**src/rtl/lev_search_ctrl.sv**
```systemverilog
// lev_search_ctrl: walks a zero-terminated dictionary, feeds each word to the distance engine, keeps the best match.
// Optional LEV_EARLY_EXIT_EN: stop the scan as soon as a zero-distance word is scored.
module lev_search_ctrl #(
   parameter int ADDR_WIDTH = 16,
   parameter int DIST_WIDTH = 5,
   parameter int IDX_WIDTH  = 10
) (
   input  logic                  clk,
   input  logic                  rst,
   input  logic                  start,
   input  logic [ADDR_WIDTH-1:0] base_addr,
   output logic                  busy,
   output logic                  done,
   output logic                  found,
   output logic                  overflow,
   output logic [DIST_WIDTH-1:0] best_dist,
   output logic [IDX_WIDTH-1:0]  best_idx,
   output logic                  mem_req,
   output logic [ADDR_WIDTH-1:0] mem_addr,
   input  logic                  mem_ack,
   input  logic [7:0]            mem_rdata,
   output logic                  eng_valid,
   output logic [7:0]            eng_char,
   input  logic                  eng_ready,
   output logic                  eng_end,
   input  logic                  eng_dist_valid,
   input  logic [DIST_WIDTH-1:0] eng_dist
);
   typedef enum logic [2:0] {IDLE, FETCH, FEED, END, WAIT, DONE} state_t;
   state_t state, nxt;
   logic [IDX_WIDTH-1:0] idx;
   logic [7:0] len;
   logic last_word, hit;
   assign last_word = idx == {IDX_WIDTH{1'b1}};
`ifdef LEV_EARLY_EXIT_EN
   assign hit = eng_dist == '0;
`else
   assign hit = 1'b0;
`endif
   assign busy      = state == FETCH || state == FEED || state == END || state == WAIT;
   assign mem_req   = state == FETCH;
   assign eng_valid = state == FEED;
   assign eng_end   = state == END;
   always_comb begin
      nxt = state;
      case (state)
         IDLE:    nxt = start ? FETCH : IDLE;
         FETCH:   if (mem_ack) nxt = mem_rdata != 8'd0 ? FEED : (len != 8'd0 ? END : DONE);
         FEED:    if (eng_ready) nxt = FETCH;
         END:     nxt = WAIT;
         WAIT:    if (eng_dist_valid) nxt = (last_word || hit) ? DONE : FETCH;
         default: nxt = IDLE;
      endcase
   end
   always_ff @(posedge clk) begin
      if (rst) begin
         state     <= IDLE;
         mem_addr  <= '0;
         idx       <= '0;
         len       <= '0;
         eng_char  <= '0;
         best_dist <= '1;
         best_idx  <= '0;
         found     <= 1'b0;
         overflow  <= 1'b0;
         done      <= 1'b0;
      end else begin
         state <= nxt;
         // done rises together with entry into DONE and holds until the next accepted start
         if (nxt == DONE) done <= 1'b1;
         case (state)
            IDLE: if (start) begin
               mem_addr  <= base_addr;
               idx       <= '0;
               len       <= '0;
               found     <= 1'b0;
               overflow  <= 1'b0;
               best_dist <= '1;
               best_idx  <= '0;
               done      <= 1'b0;
            end
            FETCH: if (mem_ack && mem_rdata != 8'd0) eng_char <= mem_rdata;
            FEED: if (eng_ready) begin
               mem_addr <= mem_addr + 1'b1;
               len      <= len == 8'hff ? len : len + 1'b1;
            end
            WAIT: if (eng_dist_valid) begin
               if (eng_dist < best_dist) begin
                  best_dist <= eng_dist;
                  best_idx  <= idx;
               end
               found    <= 1'b1;
               len      <= '0;
               mem_addr <= mem_addr + 1'b1;
               if (last_word) overflow <= 1'b1;
               else idx <= idx + 1'b1;
            end
            default: ;
         endcase
      end
   end
endmodule

```
**config.mk**
```make
export PLATFORM = ihp-sg13g2
export DESIGN_NAME = lev_search_ctrl
export DESIGN_NICKNAME = d
export VERILOG_FILES = /design/src/rtl/lev_search_ctrl.sv
export SDC_FILE = /design/constraint.sdc
export NUM_CORES = 1
export LEC_CHECK = 0
export BUFFER_PORTS_ARGS = -buffer_cell sg13g2_buf_1
export CORE_ASPECT_RATIO = 1.1
export CORE_MARGIN = 35
export CORE_UTILIZATION = 25
export DETAILED_ROUTE_END_ITERATION = 7
export SLEW_MARGIN = 40
export SYNTH_ARGS = -nofsm -noshare
export SYNTH_HDL_FRONTEND = slang
export SYNTH_SLANG_ARGS = --single-unit
```
**constraint.sdc**
```tcl
create_clock -name clk -period 1.69 [get_ports clk]
set_input_delay 0.169 -clock clk [delete_from_list [all_inputs] [get_ports clk]]
set_output_delay 0.169 -clock clk [all_outputs]
set_load 0.005 [all_outputs]
```
* After elaboration in Yosys (flattened, before gate mapping) *
Index checks and enable logic that the tools add are counted.
Widths: inputs -> output; s select.

word-level totals
  register bits after elaboration = 63
  input bits = 35
  output and inout port bits = 46
  logic and storage cells = 81

operators by class
  add/sub/neg operators = 3
  order comparisons = 1
  equal/unequal tests = 14
  muxes and demuxes = 37
  reductions and logical operators = 16

operators by type and width
  operator               count
  $mux 10                5
  $mux 16                3
  $pmux 16 s3            1
  $pmux 10 s2            2
  $mux 8                 4
  $pmux 8 s3             1
  $mux 3                 6
  $add 16x1->16 const B  1
  $reduce_and 4->1       4
  $reduce_bool 8->1      2
  $mux 5                 3
  $pmux 3 s5             1
  $add 10x1->10 const B  1
  $eq 10x10->1 const B   1
  $ne 2x2->1 const B     5
  $pmux 5 s2             1
  $add 8x1->8 const B    1
  $eq 8x8->1 const B     1
  $mux 1                 8
  $eq 3x2->1 const B     2
  $eq 3x3->1 const B     2
  $lt 5x5->1             1
  $reduce_and 5->1       1
  $ne 2x1->1 const B     2
  other kinds (9)        12

* Logic depth before layout (Yosys ltp) *
Gate-level depths: netlist of the first run.

  depth after elaboration = 9
  depth in mapped cells = 9
  mapped depth without buffers = 6

* Worst setup path after synthesis of the first run *
No wires, ideal clock.

  path kind = reg-to-reg
  from = reg state[2]
  to = reg len[3]
  setup time = 0.122 ns
  arrival = 1.062 ns
  data required time = 1.568 ns
  slack = 0.506 ns
  cell stages (with the launch flop) = 8
  path buffers = 1
  clock period less this slack = 1.184 ns
  cell sequence = dfrbpq_1 -> buf_16 -> nor2b_2 -> nand2_1 -> a221oi_1 -> nand4_1 -> xor2_1 -> nor2_1

between the ends
  cells in the longest elaborated chain, start to end = 3
  elaborated cells between the ends (all ways) = 10
  those cells by class = eq/ne (6); mux (1); reduce/logical (3)

ends and longest elaborated chain
  what                                          line  source
  start, declared                               30    state_t state, nxt;
  start signal, assigned                        68    state <= nxt;
  $eq 3x2->1 (tied with other cells)            71    case (state)
  $ne 2x2->1 (no line) (tied with other cells)  -
  $reduce_and 5->1 (no line)                    -
  end signal, assigned                          85    len <= len == 8'hff ? len : len + 1'b1;
  end, declared                                 32    logic [7:0] len;

Several ways; a longest one is shown, not always the timed one.
A chain may end at the register's enable or synchronous reset.

* Worst setup path in the final report of the first run *
  from = reg best_dist[0]
  to = reg best_idx[7]

between the ends
  cells in the longest elaborated chain, start to end = 3

ends and longest elaborated chain
  what                        line  source
  start, declared             16    output logic [DIST_WIDTH-1:0] best_dist,
  start signal, assigned      89    best_dist <= eng_dist;
  $lt 5x5->1                  88    if (eng_dist < best_dist) begin
  $ne 2x1->1 (no line)        -
  $reduce_and 4->1 (no line)  -
  end signal, assigned        90    best_idx <= idx;
  end, declared               17    output logic [IDX_WIDTH-1:0] best_idx,

Every way passes these cells.

==> results of run 1 <==
-- critical path: stages, from the launching register on --
cell      delay (ns)
dfrbpq_1        0.19
nor2b_1         0.10
a221oi_1        0.09
nor3_1          0.14
o21ai_1         0.13
a221oi_1        0.25
buf_1           0.22
mux2_1          0.20
-- final cells by class --
class | instances | area, um2
clock buffers | 17 | 749
clock inverters | 1 | 5.44
fillers | 1643 | 16600
inverters | 14 | 76.2
multi-input cells | 301 | 3050
flip-flops and latches | 63 | 3090
tie cells | 63 | 457
repair buffers | 106 | 773
-- state kept, by name, indices dropped and copies added (netlist names) --
signal and count:
overflow 1, best_idx 10, found 1, mem_addr 16, done 1, idx 10, state 3, best_dist 5
len 8, eng_char 8
-- per-layer routing --
layer   wire (um)  vias to the layer above  share of wire [%]  global-route usage (%)
Metal1          -                     1710                  -                       -
Metal2       8140                     1335                 55                    9.42
Metal3       6410                       39                 43                    6.11
Metal4        184                        0                1.2                       0
Metal5          0                        -                  0                       0
-- placed cells by master, fill, tap and decap left out, drive strengths merged --
| cell type | count |
|---|---|
| buf | 123 |
| dfrbpq | 63 |
| tiehi | 63 |
| nor2 | 38 |
| o21ai | 31 |
| and2 | 30 |
| nand2 | 29 |
| a21oi | 25 |
| mux2 | 24 |
| nor3 | 19 |
| nor2b | 17 |
| nand2b | 16 |
| inv | 15 |
| nand3 | 13 |
| a22oi | 12 |
| a21o | 9 |
| and4 | 6 |
| a221oi | 6 |
| xnor2 | 5 |
| nand4 | 5 |
| or2 | 5 |
| xor2 | 5 |
| nor4 | 3 |
| and3 | 3 |
-- how the worst max path moves through the flow --
stage / to / slack (ns) / depth (start not counted)
final: best_idx[7] / 0.25 / 7
after global routing: best_idx[7] / 0.07 / 7
after CTS: best_idx[7] / 0.22 / 7
after detailed placement: best_idx[7] / 0.26 / 8
after global placement: best_dist[1] / 0.27 / 8
after floorplan: len[3] / 0.51 / 7
-- through the flow --
step	util [%]	area, um2	power, mW
after floorplan	-	6890	2.27
after CTS	33.0	8200	4.37
final	33.0	8200	4.32
after global routing	33.0	8200	4.47
after global placement	30.0	7440	2.37
after detailed placement	30.0	7440	2.37
-- cells by family (layout without fill, tap and decap cells) --
kind of cell | count (synthesis) | in the layout
and+or+nand+nor | 184 | 184
AOI/OAI and AO/OA | 83 | 83
DFF | 63 | 63
buffers and inverters | 34 | 138
muxes | 24 | 24
xor gates and xnor gates | 10 | 10
other | 1 | 63
-- power by group --
part | internal (mW) | switching, mW | total [mW]
combinational | 0.111 | 0.157 | 0.268
sequential | 2.06 | 0.0275 | 2.09
clock | 1.42 | 0.549 | 1.97
==> summary.md, run 1 <==
| Metric | Value |
|---|---|
| Hold crit path type | `in2reg` |
| Clk sinks | `63` |
| R2r worst-path depth | `7` |
| Period minus WS final | `around 1.4 ns` |
| HPWL Detailed | `about 12000 um` |
| R2R Path End | `best_idx[7]` |
| Total CTS buffers | `17` |
| Die Wd | `223 um` |
| Xor/xnor share of the synthesized area | `under 10%` |
| Max Cap Viol | `0` |
| Setup TNS after final layout | `0 ns` |
| Leakage | `1070 nW` |
| Crit. End Element | `register` |
| Hold Fails Final Rpt | `0` |
| Hold path cells | `3` |
| H-tree Lvls | `4` |
| Peak supply drop | `between 4 and 5 mV` |
| Placed cells | `between 500 and 600` |
| Antenna diode count | `0` |
| Compound-gate portion of the synthesized area | `a little over an eighth` |
| Distinct cell type count after synthesis | `33` |
| DRT iter0 DRCs | `162` |
| ANT nets after route | `0` |
| Max_slew headroom | `about 81%` |
| Tapcells | `0` |
| Final cell count without fillers | `565` |
| CP Class | `reg2reg` |
| Die footprint | `approximately 53000 um2` |
| Total of warnings raised by yosys | `1` |
| Yosys top cell area share | `47.9%` |
| Synth top cells by count | `63 x dfrbpq_1, 36 x nor2_1, 31 x o21ai_1` |
| Outcome | `finished with violations` |
| Power per Cell Area | `527 nW/um2` |
| Yosys reg bits | `63` |
| # port buffers | `80` |
| Top FF cell, synth | `dfrbpq_1` |
| RSZ-0062 raised after global routing | `false` |
| Die H | `around 240 um` |
| # rows | `43` |
| CP startpoint | `best_dist[0]` |
| Largest family of logic cells by synthesized area | `simple AND/OR/NAND/NOR gates` |
| Post-CTS setup buffers | `0` |
| Initial core utilization | `26.0%` |
| HP Start | `base_addr[12]` |
| Syn_area_per_cell | `roughly 16 um2` |
| Hold-fix buffer count after cts | `0` |
| CTS Buffer Depth | `2` |
| Wirelength, routed | `14700 um` |
| Hold Path Sink | `mem_addr[12]` |
| Sequential area share after synthesis | `approximately 48%` |
| Hold Slack | `around 0.10 ns` |
| Max Fanout on Critical Path | `5` |
| Slew Viols, Final | `0` |
| CTS tree | `built` |
| Largest net degree at the start of global routing | `17` |
| Worst R2R Setup Slack | `between 0.2 and 0.25 ns` |
| Crit path required time | `~1.9 ns` |
| GRT Total Usage | `roughly 3.8%` |
| Clk_skew | `0.00427 ns` |
| Layout net count | `601` |
| Post-synth top area cell | `dfrbpq_1` |
| Initial antenna violation count | `0` |
| Largest cells by area after synthesis | `dfrbpq_1 48%, mux2_1 6.5%, o21ai_1 4.4%` |
| DRC viols | `0` |
| Count leader, synth | `dfrbpq_1` |
| Mux share of post-synthesis cell area | `under 10%` |
| Grt total ovfl | `0` |
| Vias in the first global route | `around 3200` |
| FF-to-FF Start | `best_dist[0]` |
| Share of cells above drive strength 1 | `4.60%` |
| Final setup viols | `0` |
| Area Growth Syn to Fin | `27.3%` |
| Pre-antenna DRT Iters | `4` |
| Vias/cell | `between 5 and 6` |
| Avg WL per Cell | `about 26 um` |
| CTS resizes | `0` |
| Top-level port count | `a little over 80` |
| Total number of vias | `3084` |
| Gp weighted congestion | `~0.54` |
| Worst slack at placement | `0.264 ns` |
| Synthesized area | `6440 um2` |
| Reg clk slew, reported paths | `about 0.030 ns` |
| Mapped Cells | `roughly 400` |
| Worst EP arrival | `1.62 ns` |
| Actual slew at the worst max-slew pin | `approximately 0.47 ns` |
| Worst-Skew Late Latency | `0.29 ns` |
| Simple-gate portion of the synthesized area | `between 20% and 30%` |
| Final period util | `~85%` |
| Max-fanout violation count | `1` |
| Startpoint Class | `register` |
| Final worst slack | `0.249 ns` |
| Failing checks | `fanout limit` |
| Global-route wire length before repair | `around 22000 um` |
| CTS root buffer | `buf_8` |
| CORE AREA | `24800 um2` |
| Peak Freq | `roughly 690 MHz` |
(Power assumes the default switching activity.)
==> run 2: changes to the inputs <==
- ABC_AREA: default -> 1
==> run 2 against run 1 <==
Against the previous run:
- the run still ends with fanout limit unresolved
- sequential power up 4%
- largest cell class unchanged
- combinational power up 26%
- via count up 1.5%
- clock-buffer cell count unchanged
==> summary.md, run 2 <==
| Metric | Value |
|---|---|
| Cell class contributing the biggest share of worst-path delay | `simple AND/OR/NAND/NOR gates` |
| Total number of vias | `3129 (+1.5%)` |
| Antenna diode count | `0 (unchanged)` |
| Largest net degree at the start of global routing | `17 (unchanged)` |
| HPWL Detailed | `12300 um (+2.1%)` |
| Failing checks | `fanout limit` |
| Grt total ovfl | `0 (unchanged)` |
| Tapcells | `0 (unchanged)` |
| CP peak stage delay | `0.23 ns (-0.02 ns)` |
| Power per Cell Area | `574 nW/um2 (+8.9%)` |
| Top FF cell, synth | `dfrbpq_1` |
| Die Wd | `216 um (-3.1%)` |
| Worst path buffer plus inverter count | `1 (unchanged)` |
| Yosys reg bits | `63 (unchanged)` |
| GRT Total Usage | `3.93% (+0.12 points)` |
| Leakage | `957 nW (-11%)` |
| Top-level port count | `81 (unchanged)` |
| Sequential area share after synthesis | `52.5% (+4.6 points)` |
| Max-fanout violation count | `1 (unchanged)` |
| Max_slew headroom | `89.6% (+8.4 points)` |
| Cell Area, Placed | `6990 um2 (-6.1%)` |
| Die footprint | `49900 um2 (-6.1%)` |
| Total CTS buffers | `17 (unchanged)` |
| Final period util | `91.7% (+6.5 points)` |
| Total of warnings raised by yosys | `1 (unchanged)` |
| Mapped Cells | `387 (-3.0%)` |
| Metal4 WL | `266 um (+45%)` |
| Hold Fails Final Rpt | `0 (unchanged)` |
| Yosys top cell area share | `52.5% (+4.6 points)` |
| Largest cells by area after synthesis | `dfrbpq_1 52%, a21oi_1 9.4%, o21ai_1 6.2%` |
| Worst-Skew Late Latency | `0.29 ns (about the same)` |
| CTS tree | `built` |
| FF-to-FF Start | `idx[0]` |
| CTS root buffer | `buf_8` |
| Share of cells above drive strength 1 | `5.49% (+0.88 points)` |
| Reg clk slew, reported paths | `0.03 ns (about the same)` |
| Distinct cell type count after synthesis | `28 (-15%)` |
| Wirelength, routed | `14900 um (+1.0%)` |
| Hold path cells | `3 (unchanged)` |
| Crit path required time | `1.86 ns (about the same)` |
| Final cell count without fillers | `565 (unchanged)` |
| H-tree Lvls | `4 (unchanged)` |
| Max reg flops | `16 (unchanged)` |
| CTS Buffer Depth | `2 (unchanged)` |
| Final setup viols | `0 (unchanged)` |
| ANT nets after route | `0 (unchanged)` |
| Global-route wire length before repair | `22300 um (+0.55%)` |
| Gp weighted congestion | `0.516 (-4.1%)` |
| Count leader, synth | `dfrbpq_1` |
| DRT iter0 DRCs | `193 (+19%)` |
| Placed cells | `545 (-0.37%)` |
| Pre-antenna DRT Iters | `5 (+1)` |
| Area Growth Syn to Fin | `32.0%` |
| CORE AREA | `22600 um2 (-8.8%)` |
| R2r worst-path depth | `11 (+4)` |
| Peak supply drop | `4.82 mV (-2.9%)` |
| Largest registers | `mem_addr (16), best_idx (10), idx (10)` |
| Hold crit path type | `in2reg` |
| Top reg by flops | `mem_addr` |
| Initial core utilization | `26.0% (+0.042 points)` |
| Max Cap Viol | `0 (unchanged)` |
| # port buffers | `80 (unchanged)` |
| Syn_area_per_cell | `15.2 um2 (-5.9%)` |
| Actual slew at the worst max-slew pin | `0.260 ns (-0.210 ns)` |
| Initial antenna violation count | `0 (unchanged)` |
| DRC viols | `0 (unchanged)` |
| Critical-path cell list | `nand3_1, nor2b_1, nand4_1, nor2b_1, nand2_1, nor2_1, nor2_1, inv_1, nor2_1, o21ai_1, nor2b_1` |
| Most frequent cells in the layout | `109 x buf_1, 63 x dfrbpq_1, 63 x tiehi` |
| Die H | `231 um (-3.1%)` |
| Slowest cell on crit path | `dfrbpq_1` |
| Post-route cell area | `7770 um2 (-5.3%)` |
| Metal2 wire length | `8670 um (+6.5%)` |
| # rows | `41 (-4.7%)` |
| Layout net count | `601 (unchanged)` |
| Crit. End Element | `register` |
| R2R Path End | `idx[7]` |
| Peak Freq | `645 MHz (-7.1%)` |
| Slew Viols, Final | `0 (unchanged)` |
| HP Start | `base_addr[1]` |
| Startpoint Class | `register` |
| Vias/cell | `5.54 (+1.5%)` |
| Synth top cells by count | `63 x dfrbpq_1, 61 x a21oi_1, 43 x inv_1, 43 x nor2_1, 40 x o21ai_1` |
| Synthesized area | `5880 um2 (-8.7%)` |
| Clk sinks | `63 (unchanged)` |
| DR WL Metal3 | `5950 um (-7.2%)` |
| Worst EP arrival | `1.72 ns (+0.10 ns)` |
| Hold Path Sink | `mem_addr[1]` |
| Post-synth top area cell | `dfrbpq_1` |
| Clk_skew | `0.00480 ns (+0.000523 ns)` |
| Vias in the first global route | `3138 (-0.73%)` |
| Avg WL per Cell | `26.3 um (+1.0%)` |
| Outcome | `finished with violations` |
| Period minus WS final | `1.55 ns (+0.110 ns)` |
| Worst R2R Setup Slack | `0.14 ns (-0.11 ns)` |
| Commonest non-fill, non-tap cell in the layout | `buf_1` |
| Max Fanout on Critical Path | `6 (+1)` |
| CP Class | `reg2reg` |
## run 2: cell count changes after synthesis, sizes merged, moves of 7 or more
| cell | before | now |
|---|---|---|
| inv | 14 | 44 |
| a21oi | 25 | 62 |
| o21ai | 31 | 40 |
| and2 | 30 | 4 |
| a21o | 9 | 2 |
| a22oi | 12 | 3 |
| mux2 | 24 | 0 |
| nor3 | 19 | 34 |
| nand2b | 16 | 5 |
## run 2: how the worst max path moves through the flow
| stage | slack (ns) | from | cells past startpoint | endpoint |
|---|---|---|---|---|
| CTS | 0.08 | mem_addr[2] | 11 | mem_addr[15] |
| global placement | 0.23 | mem_addr[2] | 11 | mem_addr[15] |
| floorplan | 0.19 | mem_addr[2] | 11 | mem_addr[15] |
| finish | 0.14 | idx[0] | 11 | idx[7] |
| global route | -0.006 | idx[0] | 11 | idx[7] |
| detailed placement | 0.1 | mem_addr[2] | 11 | mem_addr[15] |
## run 2: timing repair
item	4_1_cts	5_1_grt
hold endpoints to repair	0	0
hold buffers	0	0
resized for setup	0	1
setup endpoints to repair	0	4
setup buffers	0	2
## run 2: area by class of cell
type                    count  area, um2
clock buffers              17        749
flip-flops and latches     63       3090
tie cells                  63        457
inverters                  44        252
clock inverters             1       5.44
multi-input cells         265       2390
fillers                  1514      14800
repair buffers            112        824
## run 2: worst min-delay path: cells and delay by family
family          cells  cell delay, ns
buf+inv             1            0.06
compound gates      1            0.06
simple gates        1            0.04
## run 2: logic make-up after synthesis
group	after synthesis	synth area share (%)
XOR/XNOR	2	0.494
AND/OR/NAND/NOR	152	22.3
flip-flops	63	52.5
other	1	0.123
buffers and inverters	58	6.79
AO/OA/AOI/OAI	111	17.8
## run 2: layer usage
| metal | share of wire [%] | vias up | GRT usage [%] |
|---|---|---|---|
| Metal1 | - | 1663 | - |
| Metal2 | 58 | 1417 | 10.4 |
| Metal4 | 1.8 | 0 | 0 |
| Metal3 | 40 | 49 | 5.80 |
| Metal5 | 0 | - | 0 |
## run 2: through the flow
stage | total power [mW] | TNS (ns) | setup WS [ns] | hold WS (ns) | utilization [%]
global placement | 2.51 | 0 | 0.227 | 0.273 | 30.9
CTS | 4.49 | 0 | 0.0839 | 0.0589 | 34.2
finish | 4.46 | 0 | 0.140 | 0.0749 | 34.3
floorplan | 2.37 | 0 | 0.192 | 0.269 | -
detailed placement | 2.52 | 0 | 0.0970 | 0.274 | 30.9
global route | 4.60 | -0.00600 | -0.00600 | 0.0659 | 34.3
## run 2: power breakdown
| part | switching, mW | total, mW | internal, mW |
|---|---|---|---|
| clock | 0.537 | 1.95 | 1.41 |
| combinational | 0.218 | 0.337 | 0.119 |
| sequential | 0.0457 | 2.17 | 2.12 |
==> run 3: changes to the inputs <==
- PLACE_DENSITY: default -> 0.5
- SLEW_MARGIN: 40 -> default
==> run 3 against run 2 <==
Against the previous run:
- the flow still finishes with violations (fanout limit)
- non-clock buffer count grew 1
- clock power about the same
- flip-flop and latch count stayed put
- largest cell class unchanged
- highest routed layer unchanged
==> summary.md, run 3 (synthesized netlist as in run 2, its figures left out) <==
| Metric | Value |
|---|---|
| DRT iter0 DRCs | `140 (-27%)` |
| Die footprint | `49900 um2 (unchanged)` |
| Max Cap Viol | `0 (unchanged)` |
| Post-route cell area | `7780 um2 (+0.14%)` |
| Antenna diode count | `0 (unchanged)` |
| Vias/cell | `5.37 (-3.0%)` |
| CTS Buffer Depth | `2 (unchanged)` |
| Final setup viols | `0 (unchanged)` |
| Initial core utilization | `26.0% (unchanged)` |
| Startpoint Class | `register` |
| Pre-antenna DRT Iters | `4 (-1)` |
| Largest registers | `mem_addr (16), best_idx (10), idx (10)` |
| Period minus WS final | `1.56 ns (+0.00921 ns)` |
| Peak Freq | `641 MHz (-0.59%)` |
| Total number of vias | `3039 (-2.9%)` |
| Final period util | `92.3% (+0.54 points)` |
| Wirelength, routed | `14700 um (-1.0%)` |
| CTS root buffer | `buf_8` |
| Failing checks | `fanout limit` |
| Power per Cell Area | `572 nW/um2 (-0.24%)` |
| Hold crit path type | `in2reg` |
| CP Class | `reg2reg` |
| Peak supply drop | `8.16 mV (+69%)` |
| Gp weighted congestion | `0.530 (+2.8%)` |
| Commonest non-fill, non-tap cell in the layout | `buf_1` |
| Avg WL per Cell | `26.0 um (-1.2%)` |
| CTS tree | `built` |
| Total CTS buffers | `17 (unchanged)` |
| Area Growth Syn to Fin | `32.2%` |
| Tapcells | `0 (unchanged)` |
| # rows | `41 (unchanged)` |
| Leakage | `954 nW (-0.23%)` |
| Final cell count without fillers | `566 (+0.18%)` |
| Outcome | `finished with violations` |
| Actual slew at the worst max-slew pin | `0.254 ns (-0.00607 ns)` |
| Initial antenna violation count | `0 (unchanged)` |
| Top reg by flops | `mem_addr` |
| Post-layout util | `34.4% (+0.048 points)` |
| Max-fanout violation count | `1 (unchanged)` |
| Most frequent cells in the layout | `110 x buf_1, 63 x dfrbpq_1, 63 x tiehi` |
| Reg clk slew, reported paths | `0.03 ns (about the same)` |
| Layout net count | `602 (+0.17%)` |
| H-tree Lvls | `4 (unchanged)` |
| Critical-path cell list | `inv_8, nor3_2, nand4_1, nor3_2, nand4_1, buf_1, nor2_2, nand3_1, nand2_1, nand2_1, nand2_2, a21oi_2` |
| Hold Fails Final Rpt | `0 (unchanged)` |
| Max Fanout on Critical Path | `3 (-3)` |
| Hold-fix buffer count after cts | `0 (unchanged)` |
| Worst EP arrival | `1.74 ns (+0.02 ns)` |
| GRT Total Usage | `4.01% (+0.075 points)` |
| Placed cells | `546 (+0.18%)` |
| Cell class contributing the biggest share of worst-path delay | `simple AND/OR/NAND/NOR gates` |
| ANT nets after route | `0 (unchanged)` |
| Cell Area, Placed | `7000 um2 (+0.18%)` |
| CORE AREA | `22600 um2 (unchanged)` |
| Slowest cell on crit path | `dfrbpq_1` |
| DRC viols | `0 (unchanged)` |
| Worst path buffer plus inverter count | `2 (+1)` |
| # port buffers | `80 (unchanged)` |
| Grt total ovfl | `0 (unchanged)` |
| Max reg flops | `16 (unchanged)` |
| Share of cells above drive strength 1 | `5.65% (+0.17 points)` |
| Top-level port count | `81 (unchanged)` |
| Global-route wire length before repair | `22200 um (-0.35%)` |
| CP peak stage delay | `0.23 ns (about the same)` |
| Largest net degree at the start of global routing | `17 (unchanged)` |
| Max_slew headroom | `89.9% (+0.24 points)` |
| Slew Viols, Final | `0 (unchanged)` |
| Vias in the first global route | `3129 (-0.29%)` |
| Crit path required time | `1.87 ns (about the same)` |
| Setup TNS after final layout | `0 ns (unchanged)` |
| Die Wd | `216 um (unchanged)` |
| Clk sinks | `63 (unchanged)` |
| Clk_skew | `0.0130 ns (+0.00823 ns)` |
| Die H | `231 um (unchanged)` |
| Crit. End Element | `register` |
| HPWL Detailed | `12200 um (-0.61%)` |
| Worst-Skew Late Latency | `0.30 ns (about the same)` |
-- run 3: cell count changes in the layout (fill, tap and decap cells not counted) --
| cell | change |
|---|---|
| buf_1 | +1 |
| nand2_1 | +1 |
| nand2_2 | -1 |
| nor2b_1 | -2 |
| nor2b_2 | +2 |
-- run 3: worst min-delay path, cell delays in order --
cell,delay (ns)
buf_1,0.05
nand2_1,0.04
a21oi_1,0.05
-- run 3: timing repair --
item / in CTS / in global routing
setup endpoints to repair: 0 / 10
setup buffers: 0 / 2
gates resized for setup: 0 / 3
-- run 3: worst paths after layout --
kind | slack [ns] | from | depth (start not counted) | end
hold reg to reg | 0.28 | eng_char[4] | 2 | eng_char[4]
hold / removal | 0.04 | base_addr[5] | 3 | mem_addr[5]
setup / recovery | 0.13 | mem_addr[2] | 12 | mem_addr[15]
setup reg to reg | 0.13 | mem_addr[2] | 12 | mem_addr[15]
-- run 3: metrics by stage --
step	hold slack [ns]	worst slack (ns)	power [mW]
4_1_cts	0.0298	0.0792	4.50
5_1_grt	0.0182	-0.00451	4.62
6_report	0.0439	0.131	4.45
3_5_place_dp	0.281	0.139	2.52
3_3_place_gp	0.274	0.191	2.52
2_1_floorplan	0.269	0.192	2.37
-- run 3: metal layers --
metal	GRT usage, %	wire [um]	up-vias
Metal5	0	0	-
Metal3	6.58	6750	33
Metal4	0	219	0
Metal2	9.78	7760	1345
Metal1	-	-	1661
-- run 3: layout make-up --
| type | count | area [um2] |
|---|---|---|
| clock buffer | 17 | 749 |
| clock inverter | 1 | 5.44 |
| fill | 1534 | 14800 |
| inverter | 44 | 252 |
| multi-input combinational | 265 | 2400 |
| sequential | 63 | 3090 |
| tie | 63 | 457 |
| timing repair buffer | 113 | 831 |
-- run 3: where the power goes --
group | internal [mW] | total (mW) | switching, mW
sequential | 2.12 | 2.17 | 0.0452
clock | 1.42 | 1.96 | 0.539
combinational | 0.118 | 0.330 | 0.212
total | 3.66 | 4.45 | 0.796
